--- config.mk ---
export PLATFORM = asap7
export DESIGN_NAME = multi_edge_detector
export DESIGN_NICKNAME = d
export VERILOG_FILES = /design/src/rtl/edge_det_pkg.sv /design/src/rtl/edge_chan.sv /design/src/rtl/multi_edge_detector.sv
export SDC_FILE = /design/constraint.sdc
export NUM_CORES = 1
export LEC_CHECK = 0
export ABC_CLOCK_PERIOD_IN_PS = 337
export BUFFER_PORTS_ARGS = -buffer_cell BUFx2_ASAP7_75t_R
export CORE_UTILIZATION = 25
export CORNER = WC
export DETAILED_ROUTE_END_ITERATION = 8
export PLACE_DENSITY = 0.44
export SLEW_MARGIN = 20
export SYNTH_ARGS = -nofsm -noshare
export SYNTH_HDL_FRONTEND = slang
export SYNTH_SLANG_ARGS = --single-unit
--- constraint.sdc ---
# times in ps, capacitances in fF
create_clock -name i_CLK -period 337 [get_ports i_CLK]
set_clock_uncertainty 15 [all_clocks]
set_input_delay 50.55 -clock i_CLK [delete_from_list [all_inputs] [get_ports i_CLK]]
set_output_delay 50.55 -clock i_CLK [all_outputs]
set_load 5 [all_outputs]
--- src/rtl/edge_det_pkg.sv ---
// ---------------------------------------------------------------------------
// edge_det_pkg
// Shared definitions for the multi-channel edge detector:
//   - edge_mode_e : per-channel detect mode encoding
//   - parameter defaults and legal bounds for NCH, SYNC_STAGES, FILT_LEN
//   - mode_match(): decides whether a completed transition should be reported
// ---------------------------------------------------------------------------
package edge_det_pkg;

  typedef enum logic [1:0] {
    EDGE_OFF  = 2'b00,
    EDGE_RISE = 2'b01,
    EDGE_FALL = 2'b10,
    EDGE_BOTH = 2'b11
  } edge_mode_e;

  localparam int NCH_DEF         = 4;
  localparam int NCH_MIN         = 1;
  localparam int NCH_MAX         = 32;
  localparam int SYNC_STAGES_DEF = 2;
  localparam int SYNC_STAGES_MIN = 2;
  localparam int SYNC_STAGES_MAX = 4;
  localparam int FILT_LEN_DEF    = 3;
  localparam int FILT_LEN_MIN    = 1;
  localparam int FILT_LEN_MAX    = 255;

  // Returns 1 when a transition towards new_level is one the mode reports.
  function automatic logic mode_match(input edge_mode_e mode, input logic new_level);
    logic hit;
    case (mode)
      EDGE_OFF:  hit = 1'b0;
      EDGE_RISE: hit = new_level;
      EDGE_FALL: hit = ~new_level;
      EDGE_BOTH: hit = 1'b1;
      default:   hit = 1'b0;
    endcase
    return hit;
  endfunction

endpackage

--- src/rtl/edge_chan.sv ---
// ---------------------------------------------------------------------------
// edge_chan
// One detector channel: synchroniser chain, stability filter, edge detect
// and sticky flag.
// Ports:
//   clk    in   clock, rising edge
//   rst_n  in   synchronous active-low reset
//   data   in   raw asynchronous channel input
//   mode   in   2-bit detect mode (edge_mode_e encoding)
//   clr    in   write-1-to-clear strobe for flag
//   level  out  filtered, synchronised level
//   pulse  out  one-cycle pulse on a reported transition
//   flag   out  sticky transition-seen flag
// ---------------------------------------------------------------------------
module edge_chan
  import edge_det_pkg::*;
#(
  parameter int SYNC_STAGES = SYNC_STAGES_DEF,
  parameter int FILT_LEN    = FILT_LEN_DEF
) (
  input  logic       clk,
  input  logic       rst_n,
  input  logic       data,
  input  logic [1:0] mode,
  input  logic       clr,
  output logic       level,
  output logic       pulse,
  output logic       flag
);

  localparam int CNT_W = $clog2(FILT_LEN + 1);
  // The level is accepted on the edge where the counter would reach
  // FILT_LEN, i.e. when it currently holds FILT_LEN-1.
  localparam logic [CNT_W-1:0] CNT_LAST = CNT_W'(FILT_LEN - 1);

  logic [SYNC_STAGES-1:0] sync_r;
  logic [CNT_W-1:0]       cnt_r;
  logic                   level_r;
  logic                   pulse_r;
  logic                   flag_r;

  logic                   sync_val_s;
  logic [CNT_W-1:0]       cnt_nxt_s;
  logic                   level_nxt_s;
  logic                   pulse_nxt_s;
  logic                   flag_nxt_s;

  assign sync_val_s = sync_r[SYNC_STAGES-1];

  // Filter, edge detect and flag next-state.
  always_comb begin
    cnt_nxt_s   = '0;
    level_nxt_s = level_r;
    pulse_nxt_s = 1'b0;
    flag_nxt_s  = flag_r;
    if (sync_val_s != level_r) begin
      if (cnt_r == CNT_LAST) begin
        level_nxt_s = sync_val_s;
        pulse_nxt_s = mode_match(edge_mode_e'(mode), sync_val_s);
      end else begin
        cnt_nxt_s = cnt_r + CNT_W'(1);
      end
    end else begin
      // Agreement with the accepted level (or a reversal) drops any credit.
      cnt_nxt_s = '0;
    end
    // A new edge beats a simultaneous clear.
    if (pulse_nxt_s) begin
      flag_nxt_s = 1'b1;
    end else if (clr) begin
      flag_nxt_s = 1'b0;
    end else begin
      flag_nxt_s = flag_r;
    end
  end

  // Channel state registers.
  always_ff @(posedge clk) begin
    if (!rst_n) begin
      sync_r  <= '0;
      cnt_r   <= '0;
      level_r <= 1'b0;
      pulse_r <= 1'b0;
      flag_r  <= 1'b0;
    end else begin
      sync_r  <= {sync_r[SYNC_STAGES-2:0], data};
      cnt_r   <= cnt_nxt_s;
      level_r <= level_nxt_s;
      pulse_r <= pulse_nxt_s;
      flag_r  <= flag_nxt_s;
    end
  end

  assign level = level_r;
  assign pulse = pulse_r;
  assign flag  = flag_r;

endmodule

--- src/rtl/multi_edge_detector.sv ---
// ---------------------------------------------------------------------------
// multi_edge_detector
// NCH independent filtered edge detectors with sticky flags and an
// aggregated interrupt.
// Ports:
//   i_CLK    in   clock, rising edge
//   i_RST    in   synchronous active-low reset
//   i_DATA   in   [NCH]    raw asynchronous channel inputs
//   i_MODE   in   [2*NCH]  per-channel mode, bits [2k+1:2k] for channel k
//   i_CLR    in   [NCH]    write-1-to-clear strobes for o_FLAG
//   o_LEVEL  out  [NCH]    filtered, synchronised levels
//   o_PULSE  out  [NCH]    one-cycle edge pulses
//   o_FLAG   out  [NCH]    sticky edge-seen flags
//   o_IRQ    out  1        registered OR of o_FLAG
// ---------------------------------------------------------------------------
module multi_edge_detector
  import edge_det_pkg::*;
#(
  parameter int NCH         = NCH_DEF,
  parameter int SYNC_STAGES = SYNC_STAGES_DEF,
  parameter int FILT_LEN    = FILT_LEN_DEF
) (
  input  logic             i_CLK,
  input  logic             i_RST,
  input  logic [NCH-1:0]   i_DATA,
  input  logic [2*NCH-1:0] i_MODE,
  input  logic [NCH-1:0]   i_CLR,
  output logic [NCH-1:0]   o_LEVEL,
  output logic [NCH-1:0]   o_PULSE,
  output logic [NCH-1:0]   o_FLAG,
  output logic             o_IRQ
);

  for (genvar k = 0; k < NCH; k++) begin : g_chan
    edge_chan #(
      .SYNC_STAGES (SYNC_STAGES),
      .FILT_LEN    (FILT_LEN)
    ) u_chan (
      .clk   (i_CLK),
      .rst_n (i_RST),
      .data  (i_DATA[k]),
      .mode  (i_MODE[2*k +: 2]),
      .clr   (i_CLR[k]),
      .level (o_LEVEL[k]),
      .pulse (o_PULSE[k]),
      .flag  (o_FLAG[k])
    );
  end

  // Interrupt register: follows the flags one cycle late.
  always_ff @(posedge i_CLK) begin
    if (!i_RST) begin
      o_IRQ <= 1'b0;
    end else begin
      o_IRQ <= |o_FLAG;
    end
  end

endmodule

==> impl_metrics.yaml, run 1 <==
status:
  outcome: "completed"
detailed_routing:
  first_pass_iters: 3
  m3_wirelength_um: 95
  wirelength_um: 242
  num_vias: 973
  wl_m2_um: 102
  wl_m4_um: 27
  drtIter0Drc: 25
  wl_per_cell_um: 1.131
  ant_nets: 0
  drc: 0
  via_per_inst: 4.547
timing:
  slew_viol_final: 0
  setup_violations: 0
  min_period_over_period_pct: 91.86
  slew_headroom_pct: 72.48
  rsz0062_at_grt: "false"
  period_needed_ps: 309.6
  fin_setup_tns_ps: 0
  fmax_mhz: 3230
  worst_slew_pin_slew_ps: 88.08
  hold_viol_final: 0
grt:
  first_global_vias: 1004
  grt_max_degree: 18
  grt_pass1_wl_um: 399
  m3_usage_pct: 5.139
  grt.m2_usage_pct: 6.448
  grt_use_total_pct: 3.160
  top_usage_layer: "M2"
  grt-ovfl-total: 0
  grtUsagem4_pct: 2.218
setup_path:
  critPathCaptureType: "primary output"
  reg2regPathDepth: 3
  worstPathMaxFanout: 2
  path_class: "flip-flop to primary output"
  crit_required_ps: 271
  start_kind: "flip-flop"
  r2r_start: "g_chan[3].u_chan.sync_r[1]"
  timing.rr.end: "g_chan[3].u_chan.cnt_r[0]"
  reg2reg_setup_slack_ps: 85
  cp.arrival_ps: 244
clock_tree:
  cts_resized: 0
  cts_sinks: 29
  htree_levels: 2
  clk_pin_slew_ps: 41
  cts_tree: "done"
  cts_root_buf: "BUFx2"
  cts_buffers: 5
  cts_buffer_depth: 2
  clk_latency_ps: 71
floorplan:
  design.core.area_um2: 66.05
  io_pins: 31
  start_util_pct: 25.43
  die_y_um: 10.20
  die_w_um: 10.20
  die-area_um2: 104.0
  rows: 30
final_layout:
  nFillCells: 335
  n_antenna_cell: 0
  fin_nets: 172
  synthToLayoutAreaGrowth_pct: 20.40
  stdcell_count: 214
  drive_above_1_share_pct: 39.61
power:
  ir_worst_vdd_v: 0.001198
  power_density_nw_per_um2: 6698
  leakagePower_nw: 247.0
yosys:
  syn_inst: 130
  yosysUniqueCellTypes: 14
  synth_top_cell_area_share_pct: 50.35
  avgSynthCellArea_um2: 0.1292
  synth_area_um2: 16.80
  synth_fp_nets: 148
  synth-seq-cells: 29
  yosysWarnings: 1
  ys_seq_area_share_pct: 50.35
  synth_area_leaders: "DFFHQNx1 50%, NOR2x1 6.8%, AND3x1 6.3%, AND2x2 5.7%, INVx1 5.7%"
  netlist.top_cell.by_area: "DFFHQNx1"
worst_hold_path:
  whs_path_depth: 3
  min_path_type: "input port to flip-flop"
  worstHoldEndpoint: "g_chan[0].u_chan.sync_r[0]"
  hp-start: "i_DATA[0]"
placement:
  port-buffer-count: 30
  place.gp.congestion: 0.4995
  dpl.hpwl_um: 196.1
  placed_cells: 199
flow_run:
  drv_cap: 0
through the flow:
stage	setup WS, ps	hold WS, ps	area, µm²	util [%]	total power, W
final	27.43	14.51	20.22	30.62	0.0001354
after global routing	14.98	7.393	20.22	30.62	0.0001396
after CTS	24.14	11.28	20.22	30.62	0.0001370
after detailed placement	87.94	57.37	19.09	28.90	0.00009427
after global placement	87.18	58.49	19.09	28.90	0.00009424
after floorplan	75.58	45.18	16.80	-	0.00009095
worst max-delay path, stage by stage (launching register included):
cell	delay, ps
DFFHQNx1	99
INVx1	27
BUFx2	46
power breakdown:
part | internal (W) | switching [W]
logic | 0.00000594 | 0.00000390
registers | 0.0000810 | 0.000000974
clock network | 0.0000182 | 0.0000251
sequential cells by signal, indices dropped and copies added (netlist names):
register and cells:
g_chan.u_chan.cnt_r 8, g_chan.u_chan.pulse 4, o_IRQ 1, g_chan.u_chan.flag 4, g_chan.u_chan.sync_r 8, g_chan.u_chan.level 4
area by class of cell:
class,instances,area [µm²],area share [%]
clock buffers,7,0.5540,2.740
inverters,22,0.9623,4.758
multi-input cells,58,5.730,28.33
flip-flops and latches,29,8.456,41.82
well taps,60,1.750,8.652
repair buffers,38,2.770,13.70
what timing repair did:
item	in CTS	in global routing
hold endpoints to repair	8	0
hold buffers	8	0
setup buffers	0	0
synth_stat cells:
library cell,instances
XOR2x1,4
BUFx2,13
AND2x2,11
AND3x1,12
AND2x4,1
AO21x1,4
OA211x2,4
AND4x1,1
BUFx3,8
OR3x1,4
NOR2x1,13
AO32x1,4
INVx1,22
DFFHQNx1,29
logic make-up after synthesis:
group,after synthesis,synth area share [%]
AO/OA/AOI/OAI,12,7.639
XOR/XNOR,4,4.167
buffers and inverters,43,15.54
flip-flops,29,50.35
AND/OR/NAND/NOR,42,22.31
cells in the final DEF, fill, tap and decap left out:
master	Yosys	final
AO21x1	4	4
NOR2x1	13	13
BUFx4f	0	1
XOR2x1	4	4
AND4x1	1	1
DFFHQNx1	29	29
INVx1	22	22
AND3x1	12	12
AO32x1	4	4
AND2x2	11	11
OA211x2	4	4
BUFx2	13	44
AND2x4	1	1
OR3x1	4	4
how the worst max path moves through the flow:
stage                                          start                        end  cells past startpoint
after floorplan           g_chan[0].u_chan.sync_r[1]      g_chan[0].u_chan.flag                      4
after global placement    g_chan[0].u_chan.sync_r[1]      g_chan[0].u_chan.flag                      3
after detailed placement  g_chan[0].u_chan.sync_r[1]  g_chan[0].u_chan.cnt_r[1]                      3
after CTS                     g_chan[2].u_chan.level                 o_LEVEL[2]                      2
after global routing          g_chan[1].u_chan.level                 o_LEVEL[1]                      2
final                         g_chan[2].u_chan.level                 o_LEVEL[2]                      2
metal layers:
layer / up-vias / share of wire (%)
M1: 428 / -
M4: 18 / 11
M3: 51 / 39
M6: 0 / 0
M5: 0 / 7.0
M7: - / 0
M2: 476 / 42
Power figures use the tool's default switching activity.
==> run 2: changes to the inputs <==
CORE_ASPECT_RATIO = 1.5   (was unset)
CTS_CLUSTER_SIZE = 30   (was unset)
PLACE_DENSITY = unset   (was 0.44)
==> impl_metrics.yaml, run 2 (synthesis results as in run 1) <==
floorplan:
  start_util_pct: 26.02
  rows: 36
  die_y_um: 12.04
  design.core.area_um2: 64.56
  die_w_um: 8.692
  io_pins: 31
  die-area_um2: 104.6
placement:
  place.gp.congestion: 0.5349
  place_area_um2: 19.44
  port-buffer-count: 30
  dpl.hpwl_um: 199.4
  placed_cells: 211
detailed_routing:
  wl_per_cell_um: 1.084
  wirelength_um: 245
  num_vias: 953
  first_pass_iters: 2
  drc: 0
  via_per_inst: 4.217
  drtIter0Drc: 30
  ant_nets: 0
clock_tree:
  postCtsSetupRepairBufs: 0
  postCtsHoldBufs: 8
  cts_root_buf: "BUFx2"
  clk_latency_ps: 72
  htree_levels: 2
  cts_buffers: 5
  cts_resized: 0
  cts_sinks: 29
  cts_tree: "done"
  clk_pin_slew_ps: 41
  cts_buffer_depth: 2
power:
  power_switching_share_pct: 22.14
  p_int_w: 0.0001052
  leakagePower_nw: 247.0
  finalPower_w: 0.0001354
  ir_worst_vdd_v: 0.001446
  comb_power_share_pct: 7.5
  seq_power_share_pct: 60.6
  pwr-share-clk_pct: 32.0
  switching_power_w: 0.00002998
  power_density_nw_per_um2: 6583
timing:
  worst_slew_pin_slew_ps: 93.09
  fin_setup_tns_ps: 0
  slew_headroom_pct: 70.91
  fmax_mhz: 3231
  period_needed_ps: 309.5
  hold_viol_final: 0
  slew_viol_final: 0
  rsz0062_at_grt: "false"
  setup_violations: 0
  min_period_over_period_pct: 91.83
final_layout:
  synthToLayoutAreaGrowth_pct: 22.48
  final_util_pct: 31.87
  design_area_um2: 20.57
  top_regs: "g_chan.u_chan.cnt_r (8), g_chan.u_chan.sync_r (8)"
  layout_commonest_cell: "BUFx2"
  n_antenna_cell: 0
  multi_input_area_um2: 5.730
  fin_nets: 172
  seq_area_um2: 8.456
  drive_above_1_share_pct: 39.61
  stdcell_count: 226
  nFillCells: 317
  most-common-layout-cells: "44 x BUFx2, 29 x DFFHQNx1, 22 x INVx1"
setup_path:
  worstPathMaxFanout: 2
  start_kind: "flip-flop"
  path_class: "flip-flop to primary output"
  crit_required_ps: 271
  cp.arrival_ps: 244
  critPathCaptureType: "primary output"
flow_run:
  drv_cap: 0
grt:
  grt-ovfl-total: 0
  first_global_vias: 960
  grt_use_total_pct: 3.160
  grt_pass1_wl_um: 412
  grt_max_degree: 18
status:
  outcome: "completed"
worst_hold_path:
  min_path_type: "input port to flip-flop"
## run 2: cell counts in the layout (fill, tap and decap cells not counted)
Identical to the previous run, type by type.
## run 2: through the flow
stage | hold WS, ps | setup WS (ps)
2_1_floorplan | 45.18 | 75.58
3_3_place_gp | 58.14 | 90.06
3_5_place_dp | 57.15 | 88.84
4_1_cts | 11.57 | 25.11
5_1_grt | 8.303 | 17.29
6_report | 13.35 | 27.52
## run 2: critical path: stages (launching register included)
cell and delay [ps]:
DFFHQNx1 99, INVx1 27, BUFx2 46
## run 2: final timing paths
| check | startpoint | to | slack [ps] | cells after the start |
|---|---|---|---|---|
| min reg2reg | g_chan[0].u_chan.sync_r[0] | g_chan[0].u_chan.sync_r[1] | 52 | 1 |
| max | g_chan[0].u_chan.level | o_LEVEL[0] | 28 | 2 |
| min | i_DATA[3] | g_chan[3].u_chan.sync_r[0] | 13 | 3 |
| max reg2reg | g_chan[1].u_chan.sync_r[1] | g_chan[1].u_chan.cnt_r[0] | 89 | 3 |
## run 2: area by class of cell
class / count / share of cell area (%)
clock buffer: 7 / 2.693
timing repair buffer: 38 / 13.47
inverter: 22 / 4.678
tap: 72 / 10.21
sequential: 29 / 41.11
multi-input combinational: 58 / 27.85
## run 2: power by group through the flow
stage | Clock, W | Sequential, W | Combinational (W)
after CTS | 0.0000442 | 0.0000820 | 0.0000102
after floorplan | 0 | 0.0000853 | 0.00000568
after detailed placement | 0 | 0.0000854 | 0.00000901
final | 0.0000433 | 0.0000820 | 0.0000101
after global placement | 0 | 0.0000854 | 0.00000894
after global routing | 0.0000464 | 0.0000821 | 0.0000108
## run 2: per-layer routing
layer  routed length (µm)  share of wire, %  global-route usage, %  up-vias
M1                      -                 -                      -      428
M4                     21               8.6                  1.991       12
M2                    108                44                  6.438      468
M6                      0                 0                      0        0
M3                    104                42                  5.724       45
M5                     10               4.1                  1.506        0
M7                      0                 0                      0        -
